--- src/rtl/uart_cmd_parser.sv ---
// uart_cmd_parser: frames the UART receive byte stream into command packets
//   SYNC, CMD, LEN, payload[LEN], CHK
// Payload bytes stream out on a write port. Accepted frames pulse cmd_valid and
// rejected frames pulse err_valid. The checksum is the XOR of CMD, LEN and the
// payload bytes.
// Optional feature: define UART_CMD_PARSER_TIMEOUT_EN to abort a frame when the
// gap between bytes inside the frame reaches TIMEOUT_CYCLES clk_in cycles.
module uart_cmd_parser #(
  parameter logic [7:0]  SYNC_BYTE      = 8'hA5,
  parameter int          MAX_LEN        = 16,
  parameter int          ADDR_W         = 4,
  parameter logic [31:0] TIMEOUT_CYCLES = 32'd43400
) (
  input  logic              clk_in,
  input  logic              rst_in,
  input  logic [7:0]        uart_rx_data,
  input  logic              uart_rx_done,
  output logic              pl_wr_en,
  output logic [ADDR_W-1:0] pl_wr_addr,
  output logic [7:0]        pl_wr_data,
  output logic              cmd_valid,
  output logic [7:0]        cmd_code,
  output logic [7:0]        cmd_len,
  output logic              err_valid,
  output logic [1:0]        err_code,
  output logic              frame_busy
);

  localparam logic [2:0] S_IDLE = 3'd0;
  localparam logic [2:0] S_CMD  = 3'd1;
  localparam logic [2:0] S_LEN  = 3'd2;
  localparam logic [2:0] S_PAY  = 3'd3;
  localparam logic [2:0] S_CHK  = 3'd4;

  // One bit wider than the address so that MAX_LEN == 2**ADDR_W cannot wrap
  // before the last-byte compare.
  localparam int IW = ADDR_W + 1;

  logic [2:0]    state, state_d;
  logic [7:0]    csum, cmd_sh, len_sh;
  logic [IW-1:0] idx;
  logic          tmo_hit;
  logic          len_bad, len_zero, pay_last, chk_ok;

  assign len_bad  = 32'(uart_rx_data) > 32'(MAX_LEN);
  assign len_zero = uart_rx_data == 8'd0;
  assign pay_last = (32'(idx) + 32'd1) == 32'(len_sh);
  assign chk_ok   = uart_rx_data == csum;

`ifdef UART_CMD_PARSER_TIMEOUT_EN
  logic [31:0] tmo_cnt;

  // Inter-byte gap counter. It runs only inside a frame and restarts on every byte.
  always_ff @(posedge clk_in or posedge rst_in) begin
    if (rst_in)                              tmo_cnt <= 32'd0;
    else if (state == S_IDLE || uart_rx_done) tmo_cnt <= 32'd0;
    else                                     tmo_cnt <= tmo_cnt + 32'd1;
  end

  // Fires on the cycle the gap count would reach TIMEOUT_CYCLES. A byte arriving
  // on that same cycle takes priority over the timeout.
  assign tmo_hit = (state != S_IDLE) && !uart_rx_done &&
                   (tmo_cnt == TIMEOUT_CYCLES - 32'd1);
`else
  // The timeout is disabled, so this term never fires. The parameter stays in the
  // list so that both builds are drop-in compatible.
  assign tmo_hit = 1'b0 && (TIMEOUT_CYCLES != 32'd0);
`endif

  // Next-state decode. Bytes advance the frame. A timeout returns to IDLE.
  always_comb begin
    state_d = state;
    if (uart_rx_done) begin
      case (state)
        S_IDLE:  if (uart_rx_data == SYNC_BYTE) state_d = S_CMD;
        S_CMD:   state_d = S_LEN;
        S_LEN:   state_d = len_bad ? S_IDLE : (len_zero ? S_CHK : S_PAY);
        S_PAY:   if (pay_last) state_d = S_CHK;
        S_CHK:   state_d = S_IDLE;
        default: state_d = S_IDLE;
      endcase
    end else if (tmo_hit) begin
      state_d = S_IDLE;
    end
  end

  // Frame datapath and registered outputs. Strobes default low so that each
  // one lasts exactly one cycle.
  always_ff @(posedge clk_in or posedge rst_in) begin
    if (rst_in) begin
      state      <= S_IDLE;
      frame_busy <= 1'b0;
      csum       <= 8'd0;
      cmd_sh     <= 8'd0;
      len_sh     <= 8'd0;
      idx        <= '0;
      pl_wr_en   <= 1'b0;
      pl_wr_addr <= '0;
      pl_wr_data <= 8'd0;
      cmd_valid  <= 1'b0;
      cmd_code   <= 8'd0;
      cmd_len    <= 8'd0;
      err_valid  <= 1'b0;
      err_code   <= 2'd0;
    end else begin
      state      <= state_d;
      frame_busy <= state_d != S_IDLE;
      pl_wr_en   <= 1'b0;
      cmd_valid  <= 1'b0;
      err_valid  <= 1'b0;
      if (uart_rx_done) begin
        case (state)
          S_IDLE: if (uart_rx_data == SYNC_BYTE) csum <= 8'd0;
          S_CMD: begin
            cmd_sh <= uart_rx_data;
            csum   <= uart_rx_data;
          end
          S_LEN: begin
            if (len_bad) begin
              err_valid <= 1'b1;
              err_code  <= 2'd2;
            end else begin
              len_sh <= uart_rx_data;
              csum   <= csum ^ uart_rx_data;
              idx    <= '0;
            end
          end
          S_PAY: begin
            pl_wr_en   <= 1'b1;
            pl_wr_addr <= idx[ADDR_W-1:0];
            pl_wr_data <= uart_rx_data;
            csum       <= csum ^ uart_rx_data;
            idx        <= idx + 1'b1;
          end
          S_CHK: begin
            if (chk_ok) begin
              cmd_valid <= 1'b1;
              cmd_code  <= cmd_sh;
              cmd_len   <= len_sh;
            end else begin
              err_valid <= 1'b1;
              err_code  <= 2'd1;
            end
          end
          default: ;
        endcase
      end else if (tmo_hit) begin
        err_valid <= 1'b1;
        err_code  <= 2'd3;
      end
    end
  end

endmodule

--- config.mk ---
export PLATFORM = asap7
export DESIGN_NAME = uart_cmd_parser
export DESIGN_NICKNAME = d
export VERILOG_FILES = /design/src/rtl/uart_cmd_parser.sv
export SDC_FILE = /design/constraint.sdc
export NUM_CORES = 1
export LEC_CHECK = 0
export BUFFER_PORTS_ARGS = -buffer_cell BUFx2_ASAP7_75t_R
export CAP_MARGIN = 30
export CORE_MARGIN = 1.2
export CORE_UTILIZATION = 50
export CORNER = TC
export DETAILED_ROUTE_END_ITERATION = 10
export PLACE_DENSITY = 0.71
export SYNTH_ARGS = -nofsm -noshare
export SYNTH_HDL_FRONTEND = slang
export SYNTH_SLANG_ARGS = --single-unit
export TNS_END_PERCENT = 1
--- constraint.sdc ---
# times in ps, capacitances in fF
create_clock -name clk_in -period 340 [get_ports clk_in]
set_clock_uncertainty 5 [all_clocks]
set_input_delay 51 -clock clk_in [delete_from_list [all_inputs] [get_ports clk_in]]
set_output_delay 51 -clock clk_in [all_outputs]
set_load 1 [all_outputs]
==> results of run 1 <==
## metal layers
metal	vias to the layer above	wire, um	global-route usage (%)
M1	1262	-	-
M2	1810	346	17.18
M3	194	432	15.04
M4	37	76	2.044
M5	2	35	2.540
M6	0	0	0
M7	-	0	0
## where the power goes
part / switching, mW / leakage, nW / internal (mW)
registers: 0.00511 / 11.0 / 0.163
logic: 0.0233 / 36.2 / 0.0162
clock network: 0.0827 / 1.35 / 0.0471
## critical path, cell delays in order (launching register included)
cell	delay [ps]
DFFASRHQNx1	83
OR4x2	63
XNOR2x1	30
AO221x1	35
OA31x2	27
OR3x2	36
OR3x2	34
## cells in the mapped netlist, drive strengths merged, types with 7 or more instances
| cell | instances | area, um^2 |
|---|---|---|
| OA21 | 43 | 4.389 |
| NAND2 | 46 | 4.024 |
| OR3 | 9 | 0.8311 |
| AND2 | 8 | 0.6998 |
| OR2 | 7 | 0.6124 |
| BUF | 24 | 2.085 |
| INV | 59 | 2.726 |
| DFFASRHQN | 66 | 25.02 |
| OAI21 | 12 | 1.400 |
| AO21 | 13 | 1.137 |
| XOR2 | 10 | 1.604 |
| AO32 | 11 | 1.283 |
## cell type report
cell class | instances | area (um^2)
clock buffers | 12 | 0.9769
clock inverters | 4 | 0.3208
fillers | 521 | 38.08
inverters | 59 | 2.741
multi-input cells | 195 | 20.60
flip-flops and latches | 66 | 25.02
well taps | 72 | 2.100
tie cells | 66 | 2.887
repair buffers | 56 | 4.374
## logic make-up (layout without fill, tap and decap cells)
logic type	count (synthesis)	after routing	share of synthesized area, %
buffers and inverters	83	131	9.532
XOR/XNOR	15	15	4.824
other	1	66	0.08666
flip-flops	66	66	49.57
AND/OR/NAND/NOR	91	91	16.84
AO/OA/AOI/OAI	89	89	19.15
## flip-flops by register name (all words and copies together) (netlist names), 2 cells and up
signal	cells
cmd_code	8
cmd_len	8
cmd_sh	8
csum	8
err_code	2
idx	5
len_sh	8
pl_wr_addr	4
pl_wr_data	8
state	3
## through the flow
step                std cells  util [%]  setup slack [ps]
floorplan                 410         -             36.57
global placement          514     59.44             31.75
detailed placement        514     59.44             27.80
CTS                       530     60.78             20.57
global route              530     60.78             12.00
finish                    530     60.78             18.47
## worst max path at each step
stage	end	from	slack, ps	cells past startpoint
final	frame_busy$_DFF_PP0_	idx[2]$_DFFE_PP0P_	18	6
after CTS	frame_busy$_DFF_PP0_	idx[2]$_DFFE_PP0P_	21	6
after global placement	csum[7]$_DFFE_PP0P_	uart_rx_data[4]	32	7
after floorplan	len_sh[0]$_DFFE_PP0P_	uart_rx_data[0]	37	8
after detailed placement	csum[7]$_DFFE_PP0P_	uart_rx_data[4]	28	6
after global routing	frame_busy$_DFF_PP0_	idx[1]$_DFFE_PP0P_	12	6
==> results.toml, run 1 <==
[final_layout]
layout_common_cells = "66 x DFFASRHQNx1, 66 x TIEHIx1, 57 x INVx1"
nets = 464
antennaDiodeCount = 0
finalInstanceArea_um2 = 59.02
drive_gt1_share_pct = 33.41
area_growth_pct = 16.93

[synth]
yosys_warnings = 1
synth.avg_cell_area_um2 = 0.1463
async_flop_share_pct = 100.0
synth_cell_types = 37
synth_seq_cells = 66
yosysSeqAreaShare_pct = 49.57
synthesis.area_um2 = 50.48
syn-instance-count = 345
synth_flop_cell = "DFFASRHQNx1"

[critical_path]
rrSetupSlack_ps = 18
crit_type = "reg2reg"
endpoint_kind = "flop"
r2r_end = "frame_busy$_DFF_PP0_"
ff2ff_path_depth = 6
critPathArrivalTime_ps = 375
cp-start-kind = "flop"
cp.required_ps = 393
r2r-start = "idx[2]$_DFFE_PP0P_"
path_max_fanout = 6

[sta]
rsz0062_at_grt = "no"
final_hold_viol_count = 0
fmax_mhz = 3110
holdWs_ps = 7.984
worst_pin_slew_ps = 143.5
relSlewSlack_pct = 55.15
fin_setup_tns_ps = 0
setup_viol = 0
finalMaxSlewViolations = 0
post-route-min-period_ps = 321.5
post-route-period-util_pct = 94.57

[run_status]
status = "complete, no violations"

[global_route]
grt_max_degree = 35
grt_pass1_wl_mm = 1.495
overflow = 0
grt_pass1_vias = 3192
grt_use_total_pct = 7.500

[clock_tree]
root_buffer = "BUFx2"
cts.repair.resized = 0
cts_made_buffers = 9
cts_buffer_depth = 2
clk_pin_slew_ps = 36
clock_latency_ps = 65
cts_tree = "built"
htree_levels = 3
postCtsSetupRepairBufs = 0
holdBufCountCts = 0
cts.sinks = 66

[die]
dieArea_um2 = 154.9
die_h_um = 12.45
initial_core_util_pct = 51.98
core-area_um2 = 97.10
pin_count = 45
fp-row-count = 36
dieWidth_um = 12.45

[placement]
placedInstanceArea_um2 = 57.72
port_buffers = 44
gp_congestion = 0.5690
dpl.hpwl_um = 677.2

[power_and_ir_drop]
power.density_nw_per_um2 = 5712
fin_total_pwr_uw = 337.1
vdd_ir_drop_max_mv = 2.026
p_leak_nw = 48.51

[route]
drt_wl_total_um = 891
drc = 0
viasPerCell = 6.236
postRouteAntennaNets = 0
first_pass_iters = 3
post_drt_wl_per_cell_um = 1.681
drt_iter0_drc = 80
vias = 3305

[min_path]
min_path_type = "in2async"

[run]
drv_cap = 0
Note: power is estimated with default switching activity, not from simulation.
==> inputs of run 2 (changes only) <==
- REMOVE_ABC_BUFFERS: unset -> 1
==> run 2 against run 1 <==
Compared with the run above: via count down 0.97%; non-clock buffer count is the same; critical endpoint unchanged; sequential cell count unchanged; sequential share of layout area shrank 0.22 points.
==> results.toml, run 2 (same netlist as run 1, synthesis figures left out) <==
[run_status]
status = "complete, no violations"

[critical_path]
path_cells = "OR4x2, XNOR2x1, AO221x1, OA31x2, OR3x2, OR3x2"
slowest_delay_ps = 82
ff2ff_path_depth = 6
cp-start-kind = "flop"
rrSetupSlack_ps = 24
cp.required_ps = 395
r2r-start = "idx[1]$_DFFE_PP0P_"
crit_top_cell = "OR3x2"
cp_slowest_cell = "DFFASRHQNx1"
r2r_end = "frame_busy$_DFF_PP0_"
endpoint_kind = "flop"
path_max_fanout = 6
crit_end = "frame_busy$_DFF_PP0_"
timing.critical_path.from = "idx[1]$_DFFE_PP0P_"
crit_type = "reg2reg"
critPathArrivalTime_ps = 371

[route]
drc = 0
postRouteAntennaNets = 0
post_drt_wl_per_cell_um = 1.653
drt_wl_total_um = 876
wl_m2_um = 342
first_pass_iters = 4
vias = 3273
drt_iter0_drc = 47
wl_m4_um = 76
viasPerCell = 6.175
wl_m3_um = 422

[power_and_ir_drop]
power.switching_uw = 110.5
power_frac_seq_pct = 46.7
combinationalPowerShare_pct = 11.0
vdd_ir_drop_max_mv = 2.283
power.internal_uw = 248.6
p_leak_nw = 48.91
clockPowerShare_pct = 42.3
power.density_nw_per_um2 = 6054
swShare_pct = 30.76
fin_total_pwr_uw = 359.2

[clock_tree]
cts_made_buffers = 9
cts_tree = "built"
cts.repair.resized = 0
root_buffer = "BUFx2"
clock_latency_ps = 63
clk_pin_slew_ps = 34
htree_levels = 3
holdBufCountCts = 0
postCtsSetupRepairBufs = 0
cts_buffer_depth = 2
cts.sinks = 66

[die]
pin_count = 45
dieArea_um2 = 154.9
die_h_um = 12.45
core-area_um2 = 97.10
dieWidth_um = 12.45
initial_core_util_pct = 51.98
fp-row-count = 36

[sta]
post-route-period-util_pct = 93.02
final_hold_viol_count = 0
rsz0062_at_grt = "no"
fmax_mhz = 3162
post-route-min-period_ps = 316.3
relSlewSlack_pct = 66.72
setup_viol = 0
finalMaxSlewViolations = 0
worst_pin_slew_ps = 106.5

[global_route]
overflow = 0
grt_use_total_pct = 7.369
grt_pass1_wl_mm = 1.454
grt_pass1_vias = 3080
grt_max_degree = 67

[final_layout]
nets = 464
final_core_util_pct = 61.10
finalInstanceArea_um2 = 59.33
antennaDiodeCount = 0
drive_gt1_share_pct = 33.41
layout_common_cells = "66 x DFFASRHQNx1, 66 x TIEHIx1, 57 x INVx1"
stdcell_count = 530
area_growth_pct = 17.53

[min_path]
min_path_type = "in2async"

[placement]
place_inst = 514
dpl.hpwl_um = 647.3
placedInstanceArea_um2 = 57.72
port_buffers = 44
gp_congestion = 0.5703

[run]
drv_cap = 0
[run 2: cell types whose count changed in the layout (fill, tap and decap cells not counted)]
cell   before  now
BUFx2      55   53
BUFx8       1    4
INVx3       2    1
[run 2: power by group through the flow]
stage | clock network (mW) | registers [mW] | logic (mW)
finish | 0.152 | 0.168 | 0.0396
global route | 0.161 | 0.168 | 0.0423
CTS | 0.154 | 0.168 | 0.0397
detailed placement | 0 | 0.174 | 0.0395
global placement | 0 | 0.174 | 0.0394
floorplan | 0 | 0.173 | 0.0271
[run 2: layout make-up]
type	count	area, um^2
fill	542	37.78
sequential	66	25.02
multi-input combinational	195	20.60
timing repair buffer	56	4.374
tie	66	2.887
inverter	59	2.741
tap	72	2.100
clock buffer	13	1.356
clock inverter	3	0.2479
[run 2: critical path: cells and delay by family, from the launching register on]
family,cells,cell delay [ps]
AND/OR/NAND/NOR,3,134
flip-flops,1,82
XOR/XNOR,1,29
AO/OA/AOI/OAI,2,62
[run 2: per-stage QoR]
step           worst slack (ps)  TNS (ps)  hold WS (ps)
4_1_cts                   25.76         0         8.005
3_3_place_gp              31.45         0         52.07
6_report                  23.72         0         9.564
2_1_floorplan            -42.24    -60.62         49.86
3_5_place_dp              29.56         0         52.86
5_1_grt                   19.38         0         3.624
[run 2: per-layer routing]
metal  up-vias  global-route usage (%)  part of all wire [%]
M5           0                   2.837                   4.0
M6           0                       0                     0
M1        1262                       -                     -
M2        1812                   16.52                    39
M4          38                   2.437                   8.7
M3         161                   14.46                    48
M7           -                       0                     0
[run 2: worst min path at each step]
stage,from,to,slack (ps),depth (start not counted)
2_1_floorplan,err_code[1]$_DFFE_PP0P_,err_code[1]$_DFFE_PP0P_,50,1
3_3_place_gp,err_code[1]$_DFFE_PP0P_,err_code[1]$_DFFE_PP0P_,52,1
3_5_place_dp,err_code[1]$_DFFE_PP0P_,err_code[1]$_DFFE_PP0P_,53,1
4_1_cts,uart_rx_data[5],pl_wr_data[5]$_DFFE_PP0P_,8,2
5_1_grt,uart_rx_data[1],pl_wr_data[1]$_DFFE_PP0P_,4,2
6_report,rst_in,pl_wr_data[4]$_DFFE_PP0P_,10,3
==> inputs of run 3 (changes only) <==
- CORE_MARGIN: 1.2 -> 1
==> run 3 against run 2 <==
Compared with the run above: clock-buffer cell count is 3 lower; via count up 3.2%; sequential cell count is the same; register-to-register slack got worse by 15 ps.
==> results.toml, run 3 (same netlist as run 1, synthesis figures left out) <==
[run_status]
status = "complete, no violations"

[placement]
port_buffers = 44
dp_slack_ps = 21.23
place_inst = 515
gp_congestion = 0.5420
dpl.hpwl_um = 647.4

[global_route]
grt_pass1_vias = 3173
grt_pass1_wl_mm = 1.470
grt_max_degree = 45
overflow = 0
grt_use_total_pct = 7.671

[critical_path]
crit_top_cell = "OR3x2"
cp-start-kind = "flop"
critPathArrivalTime_ps = 387
slowest_delay_ps = 87
path_max_fanout = 6
r2r_end = "frame_busy$_DFF_PP0_"
endpoint_kind = "flop"
crit_end = "frame_busy$_DFF_PP0_"
cp_slowest_cell = "DFFASRHQNx1"
rrSetupSlack_ps = 9
ff2ff_path_depth = 6
path_cells = "OR4x2, XNOR2x1, AO221x1, OA31x2, OR3x2, OR3x2"
crit_type = "reg2reg"
r2r-start = "idx[1]$_DFFE_PP0P_"
timing.critical_path.from = "idx[1]$_DFFE_PP0P_"
cp.required_ps = 396

[die]
fp-row-count = 36
die_h_um = 12.05
initial_core_util_pct = 51.98
pin_count = 45
core-area_um2 = 97.10
dieWidth_um = 12.05
dieArea_um2 = 145.1

[route]
drt_iter0_drc = 104
viasPerCell = 6.352
vias = 3379
postRouteAntennaNets = 0
first_pass_iters = 2
drt_wl_total_um = 893
drc = 0
post_drt_wl_per_cell_um = 1.679

[power_and_ir_drop]
vdd_ir_drop_max_mv = 2.077
power.density_nw_per_um2 = 5943
p_leak_nw = 48.76

[final_layout]
stdcell_count = 532
layout_common_cells = "66 x DFFASRHQNx1, 66 x TIEHIx1, 57 x INVx1"
area_growth_pct = 17.94
nets = 466
drive_gt1_share_pct = 33.70
antennaDiodeCount = 0

[clock_tree]
cts.sinks = 66
clk_pin_slew_ps = 40
cts_made_buffers = 9
postCtsSetupRepairBufs = 0
cts_tree = "built"
clock_latency_ps = 65
htree_levels = 3
cts.repair.resized = 0
cts_buffer_depth = 2
root_buffer = "BUFx2"

[min_path]
worstHoldStart = "uart_rx_data[7]"
min_path_type = "in2reg"

[sta]
post-route-min-period_ps = 331.3
worst_pin_slew_ps = 101.5
final_hold_viol_count = 0
relSlewSlack_pct = 68.28
rsz0062_at_grt = "no"
fmax_mhz = 3019
fin_ws_ps = 8.716
post-route-period-util_pct = 97.44
finalMaxSlewViolations = 0
fin_setup_tns_ps = 0
setup_viol = 0

[run]
drv_cap = 0
## run 3: cell types whose count changed in the layout (fill, tap and decap cells not counted)
| cell | change |
|---|---|
| BUFx8 | -4 |
| INVx5 | +3 |
| BUFx10 | +1 |
| BUFx2 | +1 |
| BUFx3 | +1 |
| CKINVDCx5p33 | +1 |
| INVx4 | -1 |
## run 3: worst min path at each step
stage / end / slack (ps) / cells past startpoint
after floorplan: err_code[1]$_DFFE_PP0P_ / 50 / 1
after global placement: err_code[1]$_DFFE_PP0P_ / 52 / 1
after detailed placement: err_code[1]$_DFFE_PP0P_ / 52 / 1
after CTS: csum[4]$_DFFE_PP0P_ / 6 / 2
after global routing: pl_wr_data[7]$_DFFE_PP0P_ / 3 / 2
final: pl_wr_data[7]$_DFFE_PP0P_ / 7 / 2
## run 3: what timing repair did
item	CTS	global route
hold buffers	1	0
setup endpoints to repair	0	0
endpoints found under the hold margin	22	0
## run 3: routing by layer
layer,routed length (um),share of wire (%),up-vias,GRT usage [%]
M1,-,-,1266,-
M2,332,37,1894,16.67
M3,457,51,185,15.90
M4,71,8.0,34,2.444
M5,32,3.6,0,2.469
M6,0,0,0,0
M7,0,0,-,0
## run 3: stage by stage
step	utilization [%]	cell area, um^2	power [mW]	hold slack [ps]
5_1_grt	61.31	59.53	0.3653	2.901
3_3_place_gp	59.53	57.81	0.2133	51.83
4_1_cts	61.31	59.53	0.3551	6.334
6_report	61.31	59.53	0.3538	6.515
2_1_floorplan	-	51.23	0.2005	49.86
3_5_place_dp	59.53	57.81	0.2136	52.41
## run 3: where the power goes
| group | internal (mW) | switching (mW) | leakage [nW] |
|---|---|---|---|
| Sequential | 0.162 | 0.00499 | 11.0 |
| Clock | 0.0494 | 0.0966 | 1.63 |
| Combinational | 0.0169 | 0.0235 | 36.1 |
| Total | 0.229 | 0.125 | 48.8 |
## run 3: layout make-up
cell class	instances	area [um^2]
Sequential cell	66	25.02
Timing Repair Buffer	58	4.534
Fill cell	542	37.57
Tap cell	72	2.100
Clock buffer	10	0.8602
Inverter	59	2.741
Clock inverter	6	0.7873
Tie cell	66	2.887
Multi-Input combinational cell	195	20.60
## run 3: worst max-delay path, delay by kind of cell, from the launching register on
family	cells	cell delay [ps]
compound gates	2	66
xor+xnor	1	31
flops	1	87
simple gates	3	135
